<file path="config.mk">
export PLATFORM = asap7
export DESIGN_NAME = seq_code_tx
export DESIGN_NICKNAME = d
export VERILOG_FILES = /design/src/rtl/seq_code_pkg.sv /design/src/rtl/seq_code_piso.sv /design/src/rtl/seq_code_tx.sv
export SDC_FILE = /design/constraint.sdc
export NUM_CORES = 1
export LEC_CHECK = 0
export ABC_AREA = 1
export ABC_CLOCK_PERIOD_IN_PS = 360
export BUFFER_PORTS_ARGS = -buffer_cell BUFx4_ASAP7_75t_R
export CAP_MARGIN = 0
export CORE_MARGIN = 1
export CORE_UTILIZATION = 50
export CORNER = BC
export DETAILED_ROUTE_END_ITERATION = 8
export GPL_ROUTABILITY_DRIVEN = 0
export PLACE_DENSITY = 0.77
export SYNTH_ARGS = -nofsm -noshare
export SYNTH_HDL_FRONTEND = slang
export SYNTH_SLANG_ARGS = --single-unit
</file>
<file path="constraint.sdc">
# times in ps, capacitances in fF
create_clock -name clk -period 360 [get_ports clk]
set_clock_uncertainty 20 [all_clocks]
set_input_delay 18 -clock clk [delete_from_list [all_inputs] [get_ports clk]]
set_output_delay 18 -clock clk [all_outputs]
set_load 2 [all_outputs]
</file>
<file path="src/rtl/seq_code_pkg.sv">
// Shared types and constants for the serial unlock-code transmitter.
package seq_code_pkg;

  typedef enum logic [1:0] {IDLE, SHIFT, GAP, DONE} tx_state_t;

  localparam int          CODE_LEN_DEF   = 11;
  localparam logic [10:0] UNLOCK_CODE    = 11'b000_1001_0100;
  localparam logic        IDLE_LEVEL_DEF = 1'b0;

  // Counter width able to hold values 0..n-1, never narrower than one bit.
  function automatic int cnt_width(input int n);
    return (n > 1) ? $clog2(n) : 1;
  endfunction

endpackage

</file>
<file path="src/rtl/seq_code_piso.sv">
// Parallel-in serial-out shift register; the MSB is the bit currently on the line.
module seq_code_piso #(
  parameter int WIDTH = 11
) (
  input  logic             clk,
  input  logic             rst,
  input  logic             load,
  input  logic             shift_en,
  input  logic [WIDTH-1:0] data,
  output logic             msb
);

  logic [WIDTH-1:0] sreg;

  always_ff @(posedge clk or posedge rst) begin
    if (rst) begin
      sreg <= '0;
    end else if (load) begin
      sreg <= data;
    end else if (shift_en) begin
      sreg <= {sreg[WIDTH-2:0], 1'b0};
    end
  end

  assign msb = sreg[WIDTH-1];

endmodule

</file>
<file path="src/rtl/seq_code_tx.sv">
// Serial unlock-code transmitter: sends a code word MSB-first, optionally repeated with
// an idle gap between frames, with start/ready handshake, abort and status pulses.
module seq_code_tx
  import seq_code_pkg::*;
#(
  parameter int   CODE_LEN   = CODE_LEN_DEF,
  parameter int   GAP_CYCLES = 4,
  parameter logic IDLE_LEVEL = IDLE_LEVEL_DEF,
  parameter int   REPEAT_W   = 4
) (
  input  logic                clk,
  input  logic                rst,
  input  logic                start_i,
  input  logic [CODE_LEN-1:0] code_i,
  input  logic [REPEAT_W-1:0] repeat_i,
  input  logic                abort_i,
  output logic                tx_o,
  output logic                tx_en_o,
  output logic                ready_o,
  output logic                busy_o,
  output logic                done_o,
  output logic                aborted_o
);

  localparam int BIT_W = cnt_width(CODE_LEN);
  localparam int GAP_W = cnt_width(GAP_CYCLES + 1);
  localparam logic [BIT_W-1:0] BIT_INIT = BIT_W'(CODE_LEN - 1);
  localparam logic [GAP_W-1:0] GAP_INIT = GAP_W'((GAP_CYCLES > 0) ? GAP_CYCLES - 1 : 0);

  tx_state_t           state;
  tx_state_t           state_next;
  logic [BIT_W-1:0]    bit_cnt;
  logic [GAP_W-1:0]    gap_cnt;
  logic [REPEAT_W-1:0] frames_left;
  logic [CODE_LEN-1:0] shadow;
  logic [CODE_LEN-1:0] load_data;
  logic                accept;
  logic                abort_hit;
  logic                frame_end;
  logic                gap_end;
  logic                reload;
  logic                msb;
  logic                aborted_q;

  assign accept    = (state == IDLE) && start_i && !abort_i;
  assign abort_hit = ((state == SHIFT) || (state == GAP)) && abort_i;
  assign frame_end = (state == SHIFT) && (bit_cnt == '0);
  assign gap_end   = (state == GAP) && (gap_cnt == '0);
  // The next frame starts either straight after the last bit or after the gap expires.
  assign reload    = !abort_hit && (frames_left != '0) &&
                     ((GAP_CYCLES == 0) ? frame_end : gap_end);
  assign load_data = (state == IDLE) ? code_i : shadow;

  seq_code_piso #(
    .WIDTH(CODE_LEN)
  ) u_piso (
    .clk     (clk),
    .rst     (rst),
    .load    (accept || reload),
    .shift_en(state == SHIFT),
    .data    (load_data),
    .msb     (msb)
  );

  always_ff @(posedge clk or posedge rst) begin
    if (rst) begin
      state <= IDLE;
    end else begin
      state <= state_next;
    end
  end

  always_comb begin
    state_next = state;
    case (state)
      IDLE: begin
        if (accept) state_next = SHIFT;
      end
      SHIFT: begin
        if (abort_i) begin
          state_next = IDLE;
        end else if (frame_end) begin
          if (GAP_CYCLES > 0)          state_next = GAP;
          else if (frames_left != '0)  state_next = SHIFT;
          else                         state_next = DONE;
        end
      end
      GAP: begin
        if (abort_i) begin
          state_next = IDLE;
        end else if (gap_end) begin
          state_next = (frames_left != '0) ? SHIFT : DONE;
        end
      end
      DONE:    state_next = IDLE;
      default: state_next = IDLE;
    endcase
  end

  always_ff @(posedge clk or posedge rst) begin
    if (rst) begin
      bit_cnt     <= '0;
      gap_cnt     <= '0;
      frames_left <= '0;
      shadow      <= '0;
      aborted_q   <= 1'b0;
    end else begin
      aborted_q <= abort_hit;
      if (accept) begin
        shadow      <= code_i;
        frames_left <= (repeat_i == '0) ? '0 : repeat_i - 1'b1;
        bit_cnt     <= BIT_INIT;
      end
      if (state == SHIFT) begin
        bit_cnt <= frame_end ? BIT_INIT : bit_cnt - 1'b1;
      end
      if (frame_end) begin
        gap_cnt <= GAP_INIT;
      end else if ((state == GAP) && (gap_cnt != '0)) begin
        gap_cnt <= gap_cnt - 1'b1;
      end
      if (reload) begin
        frames_left <= frames_left - 1'b1;
      end
    end
  end

  always_comb begin
    tx_o    = IDLE_LEVEL;
    tx_en_o = 1'b0;
    ready_o = 1'b0;
    busy_o  = 1'b0;
    done_o  = 1'b0;
    case (state)
      IDLE:  ready_o = 1'b1;
      SHIFT: begin
        tx_o    = msb;
        tx_en_o = 1'b1;
        busy_o  = 1'b1;
      end
      GAP:   busy_o = 1'b1;
      DONE: begin
        busy_o = 1'b1;
        done_o = 1'b1;
      end
      default: ready_o = 1'b0;
    endcase
  end

  assign aborted_o = aborted_q;

endmodule

</file>
==> metrics.csv, run 1 <==
stage,metric,value,unit
floorplan,core,63.42,um2
yosys,yosys_warnings,1,
layout,finalNonFillerCells,394,
global_routing,grt.busiest_layer,M3,
run_status,status,"complete, no violations",
yosys,synth_common_cells,"DFFASRHQNx1 (36), NOR2x1 (36), NAND2x1 (30)",
sta,relSlewSlack,0.2847,
detailed_routing,routedWlPerCell,1.454,um
yosys,ys_types,26,
detailed_routing,wl_m4,36,um
cts,cts_buffers,5,
sta,rsz0062_at_grt,false,
critical_path,cp.arrival,239,ps
hold_path,hp-class,in -> reg,
global_routing,grt_pass1_wl,1.000,mm
global_routing,grt_pass1_vias,2284,
detailed_routing,drc,0,
yosys,avgSynthCellArea,0.1404,um2
sta,tns,0,ps
yosys,synth-seq-cells,36,
global_routing,grt_max_degree,37,
critical_path,startpoint_type,register,
pwr,p_leak,20.76,nW
global_routing,overflow,0,
detailed_routing,dr.first_iter.drc_count,44,
detailed_routing,first_pass_iters,2,
floorplan,start_util,0.5225,
yosys,syn_area,33.14,um2
yosys,seq_area_frac_synth,0.4118,
global_routing,m2_usage,0.1626,
sta,fin_crit,276.9,ps
yosys,synth_ff_type,DFFASRHQNx1,
detailed_routing,wirelength_m2,213,um
yosys,netlist.area_leader.share,0.4118,
detailed_routing,m3_length,306,um
sta,layout_worst_path_cycle_share,0.7690,
layout,final_core_util,0.6623,
critical_path,path_max_fanout,10,
floorplan,num_rows,29,
sta,finalHoldViolCount,0,
cts,cts_max_level,2,
detailed_routing,vias,2361,
floorplan,io_pins,25,
global_routing,track_usage,0.07664,
layout,drive_above_1_share,0.3333,
layout,num_antenna_cells,0,
cts,cts_tree,done,
critical_path,crit_required,322,ps
detailed_routing,wirelength,573,um
sta,max_clock_freq,3.612,GHz
sta,maxSlewViolCount,0,
global_routing,use_m3,0.1641,
detailed_routing,final_antenna_net_count,0,
sta,worst_pin_slew,228.9,ps
floorplan,die_x,10.14,um
pwr,power.density,24680,nW/um2
yosys,yosys-top-cells-area,"DFFASRHQNx1 (41%), NOR2x1 (9.5%), NAND2x1 (7.9%), AOI21x1 (5.6%), AO21x1 (4.2%)",
job,maxCapViolCount,0,
yosys,synth_largest_area_cell,DFFASRHQNx1,
placement,port_buffers,24,
floorplan,die_h,10.14,um
cts,clockRootBuffer,BUFx2,
critical_path,endpoint_kind,primary output,
sta,setup_violations,0,
floorplan,dieArea,102.8,um2
placement,dp.cells,346,
layout,fin_nets,354,
pwr,vdd_drop_max,0.005662,V
critical_path,critPathKind,reg -> out,
cts,clkTransAtPathRegs,28,ps
detailed_routing,via_per_inst,5.992,
cts,insertion_delay,40,ps
layout,synthToLayoutAreaGrowth,26.75,%
yosys,syn_inst,236,
cts,cts_setup_buffers,0,
cts,cts_sinks,36,
global_routing,use_m4,0.02393,
critical_path,r2r_slack,102,ps
placement,hpwl,390.1,um
yosys,synthArstFlopShare,1.000,
cts,clock_path_buffers,2,
==> cell usage in the layout, fill, tap and decap left out <==
master       synthesis  routed
OR2x2                8       8
BUFx3                1       1
BUFx4                0      24
DFFASRHQNx1         36      36
OR3x1                1       1
XOR2x2               2       2
NAND2x1             30      30
OAI22x1              2       2
TIEHIx1              1      36
BUFx12               0       2
NAND3x1              7       7
OAI21x1             12      12
INVx5                0       1
OR4x1                1       1
AND2x2               1       1
NOR3x1               4       4
BUFx2                5      45
NOR2x1              36      36
XNOR2x2              1       1
AOI21x1             16      16
OA21x2              12      12
NAND2x2              9       9
INVx2                3       3
AO21x1              16      16
AND3x1               5       5
INVx1               20      20
AOI22x1              2       2
NOR2x2               3       3
==> power breakdown <==
group | total (mW) | switching, mW | internal [mW]
Clock | 0.114 | 0.0548 | 0.0587
Sequential | 0.322 | 0.0711 | 0.251
Combinational | 0.601 | 0.331 | 0.270
Total | 1.04 | 0.457 | 0.579
==> through the flow <==
step | area (um2) | power [mW] | hold WS (ps) | setup slack [ps]
4_1_cts | 42.01 | 1.037 | 0.1027 | 82.90
5_1_grt | 42.01 | 1.073 | 0.4911 | 76.03
3_3_place_gp | 38.16 | 0.8801 | 19.22 | 111.9
6_report | 42.01 | 1.037 | 0.06056 | 83.15
2_1_floorplan | 34.67 | 0.8265 | -2.669 | 146.6
3_5_place_dp | 38.16 | 0.8877 | 19.32 | 106.7
==> cell type report <==
cell class | count | area [um2]
clock buffers | 7 | 0.8311
clock inverters | 1 | 0.1021
fillers | 369 | 21.42
inverters | 23 | 1.050
multi-input cells | 168 | 17.66
flip-flops and latches | 36 | 13.65
well taps | 58 | 1.691
tie cells | 36 | 1.575
repair buffers | 65 | 5.453
==> sequential cells by signal, summed over array words and instances (netlist names) <==
register	cells
aborted_o	1
bit_cnt	4
frames_left	4
gap_cnt	3
shadow	11
state	2
u_piso.sreg	11
==> routing by layer <==
metal,share of wire,vias to the layer above
M1,-,920
M2,0.37,1336
M3,0.53,87
M4,0.063,18
M5,0.028,0
M6,0,0
M7,0,-
==> timing repair <==
| action | 4_1_cts | 5_1_grt |
|---|---|---|
| endpoints found under the hold margin | 30 | 0 |
| resized for setup | 0 | 0 |
| hold buffers | 40 | 0 |
==> path summary, 6_finish.rpt <==
check / from / endpoint / cells after the start
worst max register to register: state[0] / u_piso.sreg[7] / 6
worst min register to register: u_piso.sreg[0] / u_piso.sreg[0] / 1
max in group asynchronous: rst / frames_left[2] / 2
worst min-delay path: repeat_i[1] / frames_left[3] / 5
min in group asynchronous: rst / shadow[9] / 2
worst max-delay path: state[1] / tx_o / 5
==> critical path: stages (launching register included) <==
cell and delay (ps):
DFFASRHQNx1 69, INVx1 34, NOR2x2 30, INVx2 30, NOR2x1 11, BUFx4 21
==> cells by family (layout without fill, tap and decap cells) <==
kind of cell / count (synthesis) / in the layout / synth area share
AO/OA/AOI/OAI: 60 / 60 / 0.1953
XOR/XNOR: 3 / 3 / 0.01452
buffers and inverters: 31 / 96 / 0.05411
flip-flops: 36 / 36 / 0.4118
other: 1 / 36 / 0.001320
AND/OR/NAND/NOR: 105 / 105 / 0.3229
(Power assumes the default switching activity.)
==> run 2, diff against run 1 <==
- ABC_CLOCK_PERIOD_IN_PS: 360 -> 260
- clock period: 360 -> 260 ps (I/O delays scaled with it)
==> run 2 against run 1 <==
Compared with the run above: non-clock buffer count is 14 higher; via count is 0.25% lower; critical path depth stayed put; routed wire length is 3.3% higher; combinational power is 42% higher; worst setup slack worse by 76 ps; sequential power is 35% higher; sequential share of layout area is 0.72 points lower; final cell count is 3.6% higher; register-to-register slack worse by 75 ps.
==> metrics.csv, run 2 (synthesized netlist as in run 1, its figures left out) <==
stage,metric,value,unit
floorplan,num_rows,29,
floorplan,die_h,10.14,um
layout,synthToLayoutAreaGrowth,29.61,%
pwr,vdd_drop_max,0.007045,V
pwr,p_total,1.419,mW
global_routing,grt_pass1_vias,2287,
layout,num_antenna_cells,0,
pwr,p_leak,21.45,nW
sta,worst_pin_slew,86.14,ps
sta,worst_slack,6.778,ps
sta,fin_crit,253.2,ps
sta,layout_worst_path_cycle_share,0.9739,
floorplan,io_pins,25,
sta,relSlewSlack,0.7308,
pwr,combPwrFrac,0.602,
pwr,intPower,0.7887,mW
sta,rsz0062_at_grt,false,
layout,final_cell_mix,"BUFx2 (56), NOR2x1 (36), DFFASRHQNx1 (36), TIEHIx1 (36), NAND2x1 (30)",
floorplan,core,63.42,um2
global_routing,grt_pass1_wl,1.018,mm
cts,clock_path_buffers,2,
layout,fin_nets,368,
sta,setup_violations,0,
sta,max_clock_freq,3.949,GHz
layout,mostFrequentLayoutCell,BUFx2,
job,maxCapViolCount,0,
run_status,status,"complete, no violations",
detailed_routing,first_pass_iters,3,
pwr,p_sw,0.6300,mW
pwr,power.density,33030,nW/um2
cts,cts_tree,done,
sta,maxSlewViolCount,0,
global_routing,overflow,0,
placement,hpwl,400.1,um
floorplan,start_util,0.5225,
cts,cts_resized,0,
cts,cts_buffers,5,
critical_path,startpoint_type,register,
critical_path,cp.arrival,220,ps
floorplan,dieArea,102.8,um2
detailed_routing,routedWlPerCell,1.451,um
layout,drive_above_1_share,0.3600,
layout,final_core_util,0.6772,
detailed_routing,wirelength,592,um
critical_path,crit_required,227,ps
hold_path,hp-class,in -> reg,
layout,reg.largest.list,"shadow: 11 flops, u_piso.sreg: 11 flops",
global_routing,track_usage,0.07747,
detailed_routing,vias,2355,
global_routing,grt_max_degree,37,
detailed_routing,dr.first_iter.drc_count,39,
cts,clockRootBuffer,BUFx2,
critical_path,path_max_fanout,10,
pwr,p_seq_frac,0.306,
placement,preCtsSetupSlack,32.65,ps
detailed_routing,m3_length,311,um
placement,port_buffers,24,
pwr,power_frac_clock,0.092,
critical_path,critPathKind,reg -> out,
sta,tns,0,ps
floorplan,die_x,10.14,um
cts,cts_sinks,36,
detailed_routing,wirelength_m2,209,um
detailed_routing,final_antenna_net_count,0,
pwr,switching_share,0.4441,
cts,clkTransAtPathRegs,24,ps
cts,cts_max_level,2,
detailed_routing,drc,0,
cts,insertion_delay,38,ps
sta,finalHoldViolCount,0,
critical_path,endpoint_kind,primary output,
detailed_routing,wl_m4,51,um
detailed_routing,via_per_inst,5.772,
-- run 2: worst max-delay path, cell delays in order (launching register included) --
cell,delay [ps]
DFFASRHQNx1,60
INVx1,29
NOR2x2,29
INVx2,28
NOR2x1,11
BUFx4,20
-- run 2: timing repair --
item | in CTS | in global routing
hold buffers | 49 | 1
endpoints found under the hold margin | 67 | 1
setup buffers | 0 | 0
-- run 2: worst paths after layout --
kind,startpoint,endpoint,cells past startpoint,slack (ps)
max in group asynchronous,rst,state[1],5,190
max,state[1],tx_o,5,7
max reg2reg,state[1],u_piso.sreg[4],7,27
min reg2reg,u_piso.sreg[0],u_piso.sreg[0],1,21
min,abort_i,state[0],5,2
min in group asynchronous,rst,u_piso.sreg[7],5,5
-- run 2: per-stage QoR --
step	cell area (um2)	std cells	hold slack, ps
finish	42.95	408	1.616
floorplan	34.67	271	-7.669
detailed placement	38.56	350	14.22
CTS	42.88	407	0.5400
global route	42.95	408	0.8341
global placement	38.56	350	14.23
-- run 2: power groups by stage --
| stage | logic, mW | clock network [mW] | registers, mW |
|---|---|---|---|
| final | 0.854 | 0.131 | 0.435 |
| after CTS | 0.853 | 0.133 | 0.434 |
| after detailed placement | 0.797 | 0 | 0.440 |
| after global placement | 0.792 | 0 | 0.438 |
| after floorplan | 0.717 | 0 | 0.428 |
| after global routing | 0.892 | 0.138 | 0.441 |
-- run 2: final cells by class --
class	instances	area (um2)
Tap cell	58	1.691
Timing Repair Buffer	79	6.590
Clock inverter	1	0.07290
Sequential cell	36	13.65
Multi-Input combinational cell	168	17.66
Inverter	23	1.050
Clock buffer	7	0.6707
Tie cell	36	1.575
Fill cell	363	20.47
-- run 2: per-layer routing --
metal / track usage / vias up / share of wire
M1: - / 948 / -
M2: 0.1665 / 1270 / 0.35
M5: 0.02071 / 0 / 0.032
M6: 0 / 0 / 0
M3: 0.1632 / 120 / 0.53
M4: 0.02514 / 17 / 0.086
M7: 0 / - / 0
==> run 3, diff against run 2 <==
==> constraint.sdc (replaced) <==
# times in ps, capacitances in fF
create_clock -name clk -period 260 [get_ports clk]
set_clock_uncertainty 20 [all_clocks]
set_input_delay 26 -clock clk [delete_from_list [all_inputs] [get_ports clk]]
set_output_delay 26 -clock clk [all_outputs]
set_load 2 [all_outputs]
==> run 3 against run 2 <==
Compared with the run above: worst setup slack better by 0.24 ps; highest routed layer unchanged; routed wire length fell by 6.3%; register-to-register slack is essentially flat; largest cell class unchanged.
==> metrics.csv, run 3 (synthesized netlist as in run 1, its figures left out) <==
stage,metric,value,unit
detailed_routing,first_pass_iters,3,
detailed_routing,routedWlPerCell,1.434,um
sta,setup_violations,0,
critical_path,crit_required,214,ps
layout,synthToLayoutAreaGrowth,25.03,%
critical_path,endpoint_kind,primary output,
sta,max_clock_freq,3.953,GHz
placement,hpwl,393.5,um
detailed_routing,drc,0,
layout,final_cell_mix,"NOR2x1 (36), DFFASRHQNx1 (36), TIEHIx1 (36), BUFx2 (35), NAND2x1 (30)",
critical_path,r2r-start,gap_cnt[0],
sta,maxSlewViolCount,0,
sta,worst_pin_slew,92.25,ps
pwr,power.density,33160,nW/um2
sta,rsz0062_at_grt,false,
sta,worst_slack,7.017,ps
pwr,p_leak,20.52,nW
layout,drive_above_1_share,0.3191,
global_routing,overflow,0,
sta,fin_hold_ws,3.131,ps
floorplan,io_pins,25,
detailed_routing,final_antenna_net_count,0,
floorplan,dieArea,102.8,um2
detailed_routing,via_per_inst,5.881,
cts,clockRootBuffer,BUFx2,
detailed_routing,vias,2276,
sta,relSlewSlack,0.7117,
layout,num_antenna_cells,0,
floorplan,num_rows,29,
layout,final-seq-area,13.65,um2
cts,clock_path_buffers,2,
job,maxCapViolCount,0,
sta,fin_crit,253.0,ps
cts,cts_max_level,2,
global_routing,track_usage,0.07386,
floorplan,die_h,10.14,um
cts,cts_buffers,5,
layout,fin_nets,347,
layout,reg.largest.list,"shadow: 11 flops, u_piso.sreg: 11 flops",
cts,cts_tree,done,
global_routing,grt_pass1_wl,964,um
sta,layout_worst_path_cycle_share,0.9730,
placement,preCtsSetupSlack,36.56,ps
detailed_routing,dr.first_iter.drc_count,37,
critical_path,startpoint_type,register,
floorplan,core,63.42,um2
pwr,vdd_drop_max,0.006918,V
sta,finalHoldViolCount,0,
critical_path,path_max_fanout,25,
run_status,status,"complete, no violations",
floorplan,die_x,10.14,um
cts,cts_setup_buffers,0,
critical_path,critPathKind,reg -> out,
cts,insertion_delay,39,ps
cts,clkTransAtPathRegs,25,ps
layout,multi_input_area,17.66,um2
cts,cts_sinks,36,
placement,port_buffers,24,
critical_path,r2r_end,u_piso.sreg[8],
critical_path,cp.arrival,207,ps
floorplan,start_util,0.5225,
layout,nFillCells,343,
detailed_routing,wirelength,555,um
hold_path,hp-class,in -> async,
critical_path,r2r_slack,28,ps
global_routing,grt_max_degree,37,
critical_path,reg2reg_depth,6,
global_routing,grt_pass1_vias,2197,
sta,tns,0,ps
[run 3: metal layers]
| layer | global-route usage | vias up | wire length (um) |
|---|---|---|---|
| M6 | 0 | 0 | 0 |
| M1 | - | 906 | - |
| M5 | 0.02240 | 0 | 15 |
| M4 | 0.02514 | 18 | 33 |
| M2 | 0.1639 | 1271 | 221 |
| M3 | 0.1486 | 81 | 284 |
| M7 | 0 | - | 0 |
[run 3: repair_timing]
item | 4_1_cts | 5_1_grt
hold endpoints to repair | 49 | 1
hold buffers | 28 | 1
endpoints found under the setup margin | 0 | 1
resized for setup | 0 | 1
[run 3: layout make-up]
cell class | instances | area share
repair buffers | 58 | 0.1221
tie cells | 36 | 0.03800
inverters | 23 | 0.02569
clock inverters | 1 | 0.001759
multi-input cells | 168 | 0.4261
flip-flops and latches | 36 | 0.3293
clock buffers | 7 | 0.01619
well taps | 58 | 0.04082
[run 3: power by group]
group	leakage, nW	switching, mW	internal, mW
Clock	0.538	0.0715	0.0589
Sequential	4.11	0.0848	0.347
Combinational	15.9	0.463	0.349
[run 3: critical path, stage by stage, from the launching register on]
cell         delay [ps]
DFFASRHQNx1          52
BUFx3                23
NAND2x2              17
BUFx3                32
BUFx4                32
[run 3: worst max-delay path by stage]
stage	slack (ps)	endpoint	from	cells after the start
floorplan	47	u_piso.sreg[10]	state[1]	8
global route	0.4	busy_o	state[1]	4
global placement	37	u_piso.sreg[1]	gap_cnt[0]	6
finish	7	busy_o	state[1]	4
CTS	7	tx_o	state[1]	5
detailed placement	37	u_piso.sreg[8]	gap_cnt[0]	6
[run 3: metrics by stage]
| step | power, mW | std cells | cell area (um2) | util |
|---|---|---|---|---|
| after floorplan | 1.144 | 271 | 34.67 | - |
| after global placement | 1.231 | 350 | 38.56 | 0.6080 |
| after detailed placement | 1.239 | 350 | 38.56 | 0.6080 |
| after CTS | 1.376 | 386 | 41.35 | 0.6520 |
| after global routing | 1.425 | 387 | 41.44 | 0.6533 |
| final | 1.374 | 387 | 41.44 | 0.6533 |
